===== src/rtl/corereset_sdif_apb_arb.sv =====
// Round-robin arbiter sharing the SDIF APB target between the fabric init
// master (requester 0) and the user master (requester 1), with a forced idle gap.
module corereset_sdif_apb_arb #(
    parameter int          ADDR_W  = 16,
    parameter int          MIN_GAP = 4,
    parameter logic [7:0]  TIMEOUT = 8'd255
) (
    input  logic              CLK_BASE,
    input  logic              RESET,
    input  logic              hold_off,
    input  logic              req0,
    input  logic              req1,
    input  logic              write0,
    input  logic              write1,
    input  logic [ADDR_W-1:0] addr0,
    input  logic [ADDR_W-1:0] addr1,
    input  logic [31:0]       wdata0,
    input  logic [31:0]       wdata1,
    output logic              done0,
    output logic              done1,
    output logic              err,
    output logic [31:0]       rdata,
    output logic              busy,
    output logic              psel,
    output logic              penable,
    output logic              pwrite,
    output logic [ADDR_W-1:0] paddr,
    output logic [31:0]       pwdata,
    input  logic [31:0]       prdata,
    input  logic              pready,
    input  logic              pslverr
);

    typedef enum logic [1:0] {IDLE, SETUP, ACCESS, GAP} state_t;

    localparam logic [3:0] GAP_LOAD = 4'(MIN_GAP - 1);
    localparam logic [7:0] TO_LAST  = TIMEOUT - 8'd1;

    state_t            state, state_nx;
    logic              last_grant, last_grant_nx;
    logic              win;
    logic [7:0]        tcount, tcount_nx;
    logic [3:0]        gcount, gcount_nx;
    logic              done0_nx, done1_nx, err_nx, busy_nx;
    logic              psel_nx, penable_nx, pwrite_nx;
    logic [ADDR_W-1:0] paddr_nx;
    logic [31:0]       pwdata_nx, rdata_nx;

    always_ff @(posedge CLK_BASE or posedge RESET) begin
        if (RESET) begin
            state      <= IDLE;
            last_grant <= 1'b1;
            tcount     <= 8'd0;
            gcount     <= 4'd0;
            done0      <= 1'b0;
            done1      <= 1'b0;
            err        <= 1'b0;
            busy       <= 1'b0;
            psel       <= 1'b0;
            penable    <= 1'b0;
            pwrite     <= 1'b0;
            paddr      <= '0;
            pwdata     <= 32'd0;
            rdata      <= 32'd0;
        end else begin
            state      <= state_nx;
            last_grant <= last_grant_nx;
            tcount     <= tcount_nx;
            gcount     <= gcount_nx;
            done0      <= done0_nx;
            done1      <= done1_nx;
            err        <= err_nx;
            busy       <= busy_nx;
            psel       <= psel_nx;
            penable    <= penable_nx;
            pwrite     <= pwrite_nx;
            paddr      <= paddr_nx;
            pwdata     <= pwdata_nx;
            rdata      <= rdata_nx;
        end
    end

    always_comb begin
        state_nx      = state;
        last_grant_nx = last_grant;
        win           = 1'b0;
        tcount_nx     = tcount;
        gcount_nx     = gcount;
        done0_nx      = 1'b0;
        done1_nx      = 1'b0;
        err_nx        = 1'b0;
        psel_nx       = psel;
        penable_nx    = penable;
        pwrite_nx     = pwrite;
        paddr_nx      = paddr;
        pwdata_nx     = pwdata;
        rdata_nx      = rdata;

        case (state)
            IDLE: begin
                if (!hold_off && (req0 || req1)) begin
                    // On contention the requester that did not win last time goes next
                    win           = (req0 && req1) ? ~last_grant : req1;
                    last_grant_nx = win;
                    pwrite_nx     = win ? write1 : write0;
                    paddr_nx      = win ? addr1  : addr0;
                    pwdata_nx     = win ? wdata1 : wdata0;
                    psel_nx       = 1'b1;
                    state_nx      = SETUP;
                end
            end
            SETUP: begin
                penable_nx = 1'b1;
                tcount_nx  = 8'd0;
                state_nx   = ACCESS;
            end
            ACCESS: begin
                if (tcount != 8'hFF)
                    tcount_nx = tcount + 8'd1;
                if (pready) begin
                    psel_nx    = 1'b0;
                    penable_nx = 1'b0;
                    done0_nx   = ~last_grant;
                    done1_nx   = last_grant;
                    err_nx     = pslverr;
                    if (!pwrite)
                        rdata_nx = prdata;
                    gcount_nx  = GAP_LOAD;
                    state_nx   = GAP;
                end else if (TIMEOUT != 8'd0 && tcount == TO_LAST) begin
                    psel_nx    = 1'b0;
                    penable_nx = 1'b0;
                    done0_nx   = ~last_grant;
                    done1_nx   = last_grant;
                    err_nx     = 1'b1;
                    gcount_nx  = GAP_LOAD;
                    state_nx   = GAP;
                end
            end
            GAP: begin
                // Leaving as the count reaches zero lets IDLE grant exactly MIN_GAP cycles after psel fell
                psel_nx = 1'b0;
                if (gcount != 4'd0)
                    gcount_nx = gcount - 4'd1;
                if (gcount <= 4'd1)
                    state_nx = IDLE;
            end
            default: begin
                state_nx   = IDLE;
                psel_nx    = 1'b0;
                penable_nx = 1'b0;
                pwrite_nx  = 1'b0;
                paddr_nx   = '0;
                pwdata_nx  = 32'd0;
            end
        endcase

        busy_nx = (state_nx != IDLE);
    end

endmodule


===== config.mk =====
export PLATFORM = asap7
export DESIGN_NAME = corereset_sdif_apb_arb
export DESIGN_NICKNAME = d
export VERILOG_FILES = /design/src/rtl/corereset_sdif_apb_arb.sv
export SDC_FILE = /design/constraint.sdc
export NUM_CORES = 1
export LEC_CHECK = 0
export ABC_AREA = 1
export BUFFER_PORTS_ARGS = -buffer_cell BUFx3_ASAP7_75t_R
export CAP_MARGIN = 20
export CORE_MARGIN = 1
export CORE_UTILIZATION = 45
export CORNER = BC
export CTS_CLUSTER_DIAMETER = 25
export DETAILED_ROUTE_END_ITERATION = 8
export GPL_ROUTABILITY_DRIVEN = 0
export GPL_TIMING_DRIVEN = 0
export PLACE_DENSITY = 0.81
export SETUP_SLACK_MARGIN = 30.0
export SYNTH_ARGS = -nofsm -noshare
export SYNTH_HDL_FRONTEND = slang
export SYNTH_SLANG_ARGS = --single-unit

===== constraint.sdc =====
# times in ps, capacitances in fF
create_clock -name CLK_BASE -period 770 [get_ports CLK_BASE]
set_input_delay 77 -clock CLK_BASE [delete_from_list [all_inputs] [get_ports CLK_BASE]]
set_output_delay 77 -clock CLK_BASE [all_outputs]
set_load 1 [all_outputs]

==> results of run 1 <==
power groups by stage:
stage	clock, uW	combinational [uW]	sequential [uW]
after CTS	135	529	401
after detailed placement	0	528	407
after floorplan	0	346	401
final	133	526	401
after global placement	0	522	408
after global routing	141	550	406
sequential cells by signal (all words and copies together), names as in the netlist:
signal	cells
paddr	16
state	2
rdata	32
done1	1
pwdata	32
last_grant	1
psel	1
done0	1
err	1
pwrite	1
penable	1
gcount	4
tcount	8
busy	1
cells in the final DEF, fill, tap and decap left out:
cell         instances
BUFx2               11
NAND2x1             52
BUFx8                4
BUFx12f              4
NAND3x1              1
AOI21x1              5
BUFx6f               5
BUFx3              226
XOR2x2               4
XNOR2x2              3
DFFASRHQNx1        102
BUFx4                9
OR2x2                1
BUFx12               2
BUFx16f              2
AND3x1               4
INVx3                1
TIEHIx1            102
AND2x2               3
NOR2x1              57
BUFx4f               6
OAI22x1             54
INVx2                7
OR4x1                1
INVx1              104
OA21x2              34
AO21x1               7
OAI21x1             57
NOR2x2               4
NAND2x2              1
per-layer routing:
layer | up-vias | global-route usage [%] | wire (um)
M1 | 2245 | - | -
M2 | 3021 | 21.3 | 637
M3 | 421 | 17.4 | 791
M7 | - | 0 | 0
M6 | 0 | 0 | 0
M5 | 0 | 5.92 | 185
M4 | 162 | 2.59 | 197
stage by stage:
step           setup slack (ps)  power (uW)
3_5_place_dp                554         935
2_1_floorplan               426         746
4_1_cts                     566        1070
6_report                    569        1060
3_3_place_gp                347         931
5_1_grt                     562        1100
kinds of logic after synthesis:
logic type      after synthesis  share of synthesized area, %
xor+xnor                      7                          1.43
simple gates                124                          14.3
compound gates              157                          24.4
flops                       102                          49.1
other cells                   1                        0.0556
buf+inv                     140                          10.8
worst register-to-register path, stage by stage, from the launching register on:
cell	delay (ps)
DFFASRHQNx1	56
INVx2	19
OR2x2	20
NOR2x2	12
BUFx12f	18
BUFx4f	27
OAI22x1	19
how the worst max path moves through the flow:
| stage | from | to | slack, ps |
|---|---|---|---|
| final | pwrite | pwrite | 569 |
| after global routing | pwrite | pwrite | 562 |
| after CTS | pwrite | pwrite | 566 |
| after detailed placement | pready | rdata[15] | 554 |
| after global placement | RESET | last_grant | 347 |
| after floorplan | RESET | last_grant | 426 |
area by class of cell:
| type | instances | area, um2 | share of cell area [%] |
|---|---|---|---|
| tie | 102 | 4.46 | 4.12 |
| clock inverter | 1 | 0.0729 | 0.0673 |
| buffer | 29 | 3.54 | 3.27 |
| sequential | 102 | 38.7 | 35.7 |
| multi-input combinational | 288 | 31.5 | 29.1 |
| inverter | 111 | 4.96 | 4.58 |
| timing repair buffer | 225 | 20.1 | 18.6 |
| clock buffer | 15 | 2.08 | 1.93 |
| tap | 96 | 2.80 | 2.59 |
==> metrics.yaml, run 1 <==
outcome: "complete, no violations"
postSynth.asyncResetShare_pct: 100
max_freq_mhz: 4970
clock_latency_ps: 48
finalSetupTns_ps: 0
r2r.worst_path.cells: 6
nets: 1005
dpl.cell_count: 953
post-route-util_pct: 63.4
fin_area_um2: 108
path_depth: 2
ctsResizeCount: 0
drive_gt1_share_pct: 37.5
hold_slack_ps: 36.6
max_stage_delay_ps: 51
rr_endpoint: "pwdata[21]"
yosys_register_bits: 102
layoutNonFillerInstCount: 969
p_clk_share_pct: 12.6
min_period_ps: 201
pwr_density_cell_mw_per_mm2: 9790
yosysTopAreaCell: "DFFASRHQNx1"
hold_depth: 3
synth_top_area_share_pct: 49.1
cts_tree: "built"
min_path_type: "in -> reg"
crit_required_ps: 693
grt_max_degree: 44
diodes: 0
min_to: "paddr[11]"
cts-root-buf: "BUFx4"
rrSetupSlack_ps: 584
grt_pass1_wl_um: 2790
path_class: "reg -> out"
io_pins: 224
switchingPower_uw: 383
period_share_pct: 26.1
routed_wl_um: 1810
critPathTopFamily: "flip-flops"
numCtsBuffers: 9
synth.most_common_cell: "INVx1"
crit_buf_inv: 2
yosys_warnings: 1
htree_levels: 3
initial_core_util_pct: 46.1
firstDrtPassIters: 4
pwr-share-comb_pct: 49.6
route.antenna.remaining_nets: 0
die-width_um: 15.2
setup_violations: 0
drt_iter0_markers: 126
cts_setup_buffers: 0
fill_cells: 904
slew_violations: 0
syn_to_final_growth_pct: 37.5
viasPerCell: 6.04
path_clk_slew_ps: 22
p_int_uw: 677
dieArea_um2: 232
rsz0062_at_grt: "false"
slowest_stage: "DFFASRHQNx1"
hpwl_um: 1440
start_kind: "register"
drv_cap: 0
cts_buffer_depth: 2
end_kind: "primary output"
row_count: 48
ys_top_cells_by_area: "DFFASRHQNx1 (49%), OAI22x1 (10%), OAI21x1 (8.4%)"
swShare_pct: 36.1
finalHoldViolations: 0
design.core.area_um2: 171
ys_types: 25
timing.rr.start: "state[1]"
clock_skew_ps: 2.99
cts_sinks: 102
tightestPinTransition_ps: 96.2
hold_buffers: 0
ys_seq_area_share_pct: 49.1
crit_fanout: 2
netlist_instances: 531
post-route-drc-count: 0
grt_pass1_vias: 5580
hp-start: "addr1[11]"
syn-mean-instance-area_um2: 0.148
die_h_um: 15.2
seq_power_share_pct: 37.8
worstPathCellList: "INVx2 > BUFx3"
placed_area_um2: 106
io_buffers: 223
ir_drop_uv: 2170
gr-usage-all-layers_pct: 9.49
dr_total_vias: 5849
maxSlewHeadroom_pct: 69.9
synth.cell_area_um2: 78.7
p_leak_uw: 0.0547
ys.flop_type: "DFFASRHQNx1"
netlist_top_cells_count: "INVx1 (105), DFFASRHQNx1 (102), NOR2x1 (57), OAI21x1 (57), OAI22x1 (54)"
overflow: 0
cp.arrival_ps: 124
wl_per_cell_um: 1.87
(Power assumes the default switching activity.)
==> run 2: changes to the inputs <==
--- a/config.mk
+++ b/config.mk
@@ -5,7 +5,7 @@
 export SDC_FILE = /design/constraint.sdc
 export NUM_CORES = 1
 export LEC_CHECK = 0
-export ABC_AREA = 1
+export ABC_AREA = 0
 export BUFFER_PORTS_ARGS = -buffer_cell BUFx3_ASAP7_75t_R
 export CAP_MARGIN = 20
 export CORE_MARGIN = 1
==> constraint.sdc (replaced) <==
# times in ps, capacitances in fF
create_clock -name CLK_BASE -period 195 [get_ports CLK_BASE]
set_input_delay 19.5 -clock CLK_BASE [delete_from_list [all_inputs] [get_ports CLK_BASE]]
set_output_delay 19.5 -clock CLK_BASE [all_outputs]
set_load 1 [all_outputs]
==> run 2 against run 1 <==
- critical path depth increased by 5
- clock skew increased by 1.1 ps
- critical endpoint is now rdata[10]
- sequential power increased to 4.1 times the previous value
==> metrics.yaml, run 2 <==
outcome: "complete, no violations"
drv_cap: 0  # unchanged
row_count: 48  # unchanged
drt_iter0_markers: 153  # +21%
grt_pass1_wl_um: 3420  # +23%
overflow: 0  # unchanged
die-width_um: 15.3  # +0.31%
cts_tree: "built"
final_cell_mix: "BUFx3 (242), BUFx2 (148), DFFASRHQNx1 (102), TIEHIx1 (102), INVx1 (100)"
fill_cells: 771  # -15%
post-route-drc-count: 0  # unchanged
synth.cell_area_um2: 79.3  # +0.72%
ys_seq_area_share_pct: 48.8  # -0.35 points
pwr_density_cell_mw_per_mm2: 36800  # +280%
clock_latency_ps: 50  # +2 ps
htree_levels: 3  # unchanged
io_pins: 224  # unchanged
cp.arrival_ps: 225  # +101 ps
placed_area_um2: 110  # +3.7%
netlist_instances: 577  # +8.7%
yosys_warnings: 1  # unchanged
total_power_uw: 4650  # +340%
syn-mean-instance-area_um2: 0.137  # -7.3%
min_path_type: "in -> reg"
synth.most_common_cell: "DFFASRHQNx1"
min_period_ps: 189
cts_sinks: 102  # unchanged
regArea_um2: 38.7  # unchanged
crit_buf_inv: 4  # +2
io_buffers: 223  # unchanged
grt_pass1_vias: 6954  # +25%
ys_types: 28  # +12%
wl_per_cell_um: 1.90  # +1.5%
path_depth: 7  # +5
yosys_register_bits: 102  # unchanged
dr_total_vias: 7212  # +23%
critPathTopFamily: "buffers and inverters"
postSynth.asyncResetShare_pct: 100  # unchanged
ys.flop_type: "DFFASRHQNx1"
largestRegisters: "pwdata x32, rdata x32, paddr x16"
clock_skew_ps: 4.12  # +1.12 ps
netlist_top_cells_count: "DFFASRHQNx1 (102), INVx1 (101), NAND2x1 (84), OA21x2 (83), AO21x1 (55)"
end_kind: "register"
synth_top_area_share_pct: 48.8  # -0.35 points
crit_top_cell: "BUFx6f"
multi_input_area_um2: 36.2  # +15%
fin_area_um2: 127  # +17%
ir_drop_uv: 9030  # +320%
die_h_um: 15.3  # +0.31%
slew_violations: 0  # unchanged
drive_gt1_share_pct: 60.2  # +23 points
path_class: "reg -> reg"
worstPathCellList: "BUFx6f > BUFx6f > OR4x1 > BUFx6f > BUFx6f > NAND2x1 > OA21x2"
path_clk_slew_ps: 23  # about the same
nets: 1201  # +20%
grt_max_degree: 43  # -2.3%
crit_fanout: 7  # +5
cts_buffer_depth: 2  # unchanged
hpwl_um: 1530  # +6.0%
route.antenna.remaining_nets: 0  # unchanged
p_leak_uw: 0.0777  # +42%
rsz0062_at_grt: "true"
setup_violations: 0  # unchanged
slowest_stage: "DFFASRHQNx1"
final_common_cell: "BUFx3"
design.core.area_um2: 171  # +0.41%
period_share_pct: 97.0
start_kind: "register"
ys_top_cells_by_area: "DFFASRHQNx1 (49%), OA21x2 (11%), NAND2x1 (9.3%)"
diodes: 0  # unchanged
numCtsBuffers: 9  # unchanged
finalHoldViolations: 0  # unchanged
max_freq_mhz: 5280
syn_to_final_growth_pct: 59.6
gr-usage-all-layers_pct: 11.6  # +2.1 points
hold_depth: 4  # +1
tightestPinTransition_ps: 78.5  # -17.7 ps
crit_required_ps: 231  # -462 ps
r2r.worst_path.cells: 7  # +1
yosysTopAreaCell: "DFFASRHQNx1"
maxSlewHeadroom_pct: 75.5  # +5.5 points
routed_wl_um: 2210  # +22%
viasPerCell: 6.19  # +2.6%
firstDrtPassIters: 4  # unchanged
initial_core_util_pct: 46.3  # +0.14 points
dieArea_um2: 233  # +0.62%
max_stage_delay_ps: 45  # -6 ps
cts-root-buf: "BUFx4"
==> run 2: cell type report <==
class / count / area share (%)
flip-flops and latches: 102 / 30.6
plain buffers: 41 / 3.80
clock inverters: 3 / 0.230
repair buffers: 375 / 26.1
inverters: 103 / 3.68
tie cells: 102 / 3.53
multi-input cells: 330 / 28.6
well taps: 96 / 2.21
clock buffers: 13 / 1.29
==> run 2: worst paths after layout <==
kind,from,to,slack [ps]
max in group asynchronous,RESET,last_grant,111
hold / removal,prdata[23],rdata[23],5
setup / recovery,state[1],rdata[10],6
min in group asynchronous,RESET,rdata[30],7
hold reg to reg,rdata[22],rdata[22],48
setup reg to reg,state[1],rdata[10],6
==> run 2: tightest hold or removal path, cell delays in order <==
cell    delay [ps]
BUFx2           10
BUFx3           11
BUFx2           12
OA21x2          16
==> run 2: metrics by stage <==
stage	worst slack [ps]	utilization [%]	hold WS, ps	setup TNS [ps]	std cells
after detailed placement	6.85	64.1	35.2	0	999
after floorplan	18.0	-	24.0	0	678
after global placement	-10.5	63.8	34.8	-10.5	997
after global routing	1.34	73.8	0.912	0	1165
after CTS	9.03	72.4	2.89	0	1157
final	5.78	73.8	5.26	0	1165
==> run 2: cell families (layout without fill, tap and decap cells) <==
group           count (synthesis)  after routing  synth area share (%)
flops                         102            102                  48.8
other cells                     1            102                0.0552
compound gates                202            202                  26.3
simple gates                  128            128                  14.5
buf+inv                       144            535                  10.4
==> run 2: report_power, final <==
group          total (uW)  internal [uW]  switching (uW)
clock network         491            221             269
registers            1640           1290             350
logic                2520           1520            1010
==> run 2: per-layer routing <==
layer / vias up / routed length, um / track usage [%]
M7: - / 0 / 0
M6: 0 / 0 / 0
M5: 2 / 108 / 3.93
M4: 116 / 312 / 5.08
M3: 526 / 1060 / 23.3
M2: 3800 / 726 / 24.7
M1: 2768 / - / -
==> run 2: repair_timing <==
action	in CTS	in global routing
endpoints found under the setup margin	91	98
setup buffers	15	7
gates cloned	9	1
endpoints found under the hold margin	101	0
gates resized for setup	34	29
hold buffers	118	0
pin swaps	8	9
==> run 3: changes to the inputs <==
--- a/config.mk
+++ b/config.mk
@@ -5,7 +5,7 @@
 export SDC_FILE = /design/constraint.sdc
 export NUM_CORES = 1
 export LEC_CHECK = 0
-export ABC_AREA = 0
+export ABC_AREA = 1
 export BUFFER_PORTS_ARGS = -buffer_cell BUFx3_ASAP7_75t_R
 export CAP_MARGIN = 20
 export CORE_MARGIN = 1
==> run 3 against run 2 <==
- clock power shrank 1%
- cell area increased by 6.8%
- critical path depth fell by 1
- core utilization up 5.4 points
- cell count grew 10%
- register-to-register slack improved by 11 ps
- total power up 0.95%
- via count increased by 6.0%
- first-iteration DRC count decreased by 14%
- sequential share of layout area decreased by 2.0 points
- critical path type unchanged
- largest cell class is now buffers
- largest power group unchanged
==> metrics.yaml, run 3 (synthesis gave the netlist of run 1 again) <==
largestRegisters: "pwdata x32, rdata x32, paddr x16"
period_share_pct: 91.5  # -5.5 points
gr-usage-all-layers_pct: 11.6  # +0.018 points
numCtsBuffers: 9  # unchanged
max_freq_mhz: 5600  # +6.0%
post-route-util_pct: 79.2  # +5.4 points
cts_tree: "built"
start_kind: "register"
p_int_uw: 2970  # -1.9%
drive_gt1_share_pct: 55.4  # -4.9 points
io_pins: 224  # unchanged
row_count: 48  # unchanged
finalHoldViolations: 0  # unchanged
switchingPower_uw: 1730  # +6.2%
grt_pass1_wl_um: 3430  # +0.29%
io_buffers: 223  # unchanged
min_period_ps: 178  # -10.8 ps
drt_iter0_markers: 131  # -14%
final_cell_mix: "BUFx2 (270), BUFx3 (265), INVx1 (102), DFFASRHQNx1 (102), TIEHIx1 (102)"
diodes: 0  # unchanged
dieArea_um2: 232  # -0.61%
path_clk_slew_ps: 22  # about the same
crit_fanout: 6  # -1
htree_levels: 3  # unchanged
die_h_um: 15.2  # -0.31%
swShare_pct: 36.7  # +1.8 points
cts_buffer_depth: 2  # unchanged
outcome: "complete, no violations"
firstDrtPassIters: 4  # unchanged
design.core.area_um2: 171  # -0.41%
rsz0062_at_grt: "true"
grt_pass1_vias: 7048  # +1.4%
seq_power_share_pct: 33.9  # -1.3 points
p_leak_uw: 0.0753  # -3.2%
setup_violations: 0  # unchanged
layoutNonFillerInstCount: 1286  # +10%
path_class: "reg -> reg"
p_clk_share_pct: 10.3  # -0.2 points
slew_violations: 0  # unchanged
initial_core_util_pct: 46.1  # -0.14 points
tightestPinTransition_ps: 54.5  # -23.9 ps
cp.arrival_ps: 214  # -11 ps
total_power_uw: 4700  # +0.95%
cts-root-buf: "BUFx4"
dpl.cell_count: 954  # -4.5%
grt_max_degree: 36  # -16%
post-route-drc-count: 0  # unchanged
die-width_um: 15.2  # -0.31%
end_kind: "register"
clock_skew_ps: 3.71  # -0.408 ps
route.antenna.remaining_nets: 0  # unchanged
cts_sinks: 102  # unchanged
drv_cap: 0  # unchanged
min_path_type: "in -> reg"
viasPerCell: 5.95  # -3.9%
nets: 1322  # +10%
dp_slack_ps: 18.3  # +11.5 ps
fill_cells: 637  # -17%
ir_drop_uv: 9490  # +5.1%
wl_per_cell_um: 1.89  # -0.27%
worst_slack_ps: 16.5  # +10.8 ps
hpwl_um: 1450  # -5.5%
clock_latency_ps: 49  # about the same
final_common_cell: "BUFx2"
pwr-share-comb_pct: 55.8  # +1.6 points
pwr_density_cell_mw_per_mm2: 34800  # -5.5%
crit_required_ps: 231  # about the same
syn_to_final_growth_pct: 71.7
routed_wl_um: 2430  # +10%
overflow: 0  # unchanged
maxSlewHeadroom_pct: 83.0  # +7.5 points
dr_total_vias: 7648  # +6.0%
## run 3: area by class of cell
type / count / area [um2] / area share [%]
Inverter: 111 / 5.07 / 3.75
Clock inverter: 4 / 0.321 / 0.237
Timing Repair Buffer: 542 / 45.1 / 33.3
Multi-Input combinational cell: 288 / 32.3 / 23.9
Sequential cell: 102 / 38.7 / 28.6
Clock buffer: 12 / 1.56 / 1.15
Tap cell: 96 / 2.80 / 2.07
Tie cell: 102 / 4.46 / 3.30
Buffer: 29 / 4.93 / 3.65
## run 3: power by group through the flow
| stage | Clock, uW | Combinational, uW | Sequential (uW) |
|---|---|---|---|
| finish | 485 | 2620 | 1590 |
| global route | 510 | 2710 | 1610 |
| CTS | 491 | 2410 | 1580 |
| detailed placement | 0 | 2090 | 1600 |
| global placement | 0 | 2060 | 1610 |
| floorplan | 0 | 1360 | 1580 |
## run 3: path summary, 6_finish.rpt
check                      startpoint         end  slack [ps]  cells past startpoint
setup / recovery             state[0]   rdata[13]          17                      6
hold / removal               addr1[3]    paddr[3]           3                      5
setup reg to reg             state[0]   rdata[13]          17                      6
hold reg to reg             gcount[3]   gcount[3]          38                      1
max in group asynchronous       RESET  last_grant          86                      7
min in group asynchronous       RESET    rdata[3]          13                      5
## run 3: worst max-delay path, cell delays in order (launching register included)
cell	delay (ps)
DFFASRHQNx1	49
INVx2	12
OR4x1	32
BUFx6f	21
BUFx12f	19
NAND2x1	9
OA21x2	17
## run 3: stage by stage
| step | TNS [ps] | instance area, um2 | hold WS [ps] |
|---|---|---|---|
| 3_5_place_dp | 0 | 106 | 30.2 |
| 4_1_cts | 0 | 128 | -20.8 |
| 2_1_floorplan | 0 | 83.2 | 21.5 |
| 3_3_place_gp | -15.4 | 105 | 33.0 |
| 5_1_grt | 0 | 135 | 1.23 |
| 6_report | 0 | 135 | 3.48 |
## run 3: timing repair
action,4_1_cts,5_1_grt
hold buffers,202,65
hold endpoints to repair,95,33
cloned,6,0
setup endpoints to repair,92,95
setup buffers,24,19
gates resized for setup,51,16
pin swaps,9,9
## run 3: metal layers
metal	vias to the layer above	global-route usage (%)	wire, um
M1	2879	-	-
M2	3990	24.1	751
M3	620	24.9	1270
M4	159	2.75	261
M5	0	4.92	149
M6	0	0	0
M7	-	0	0
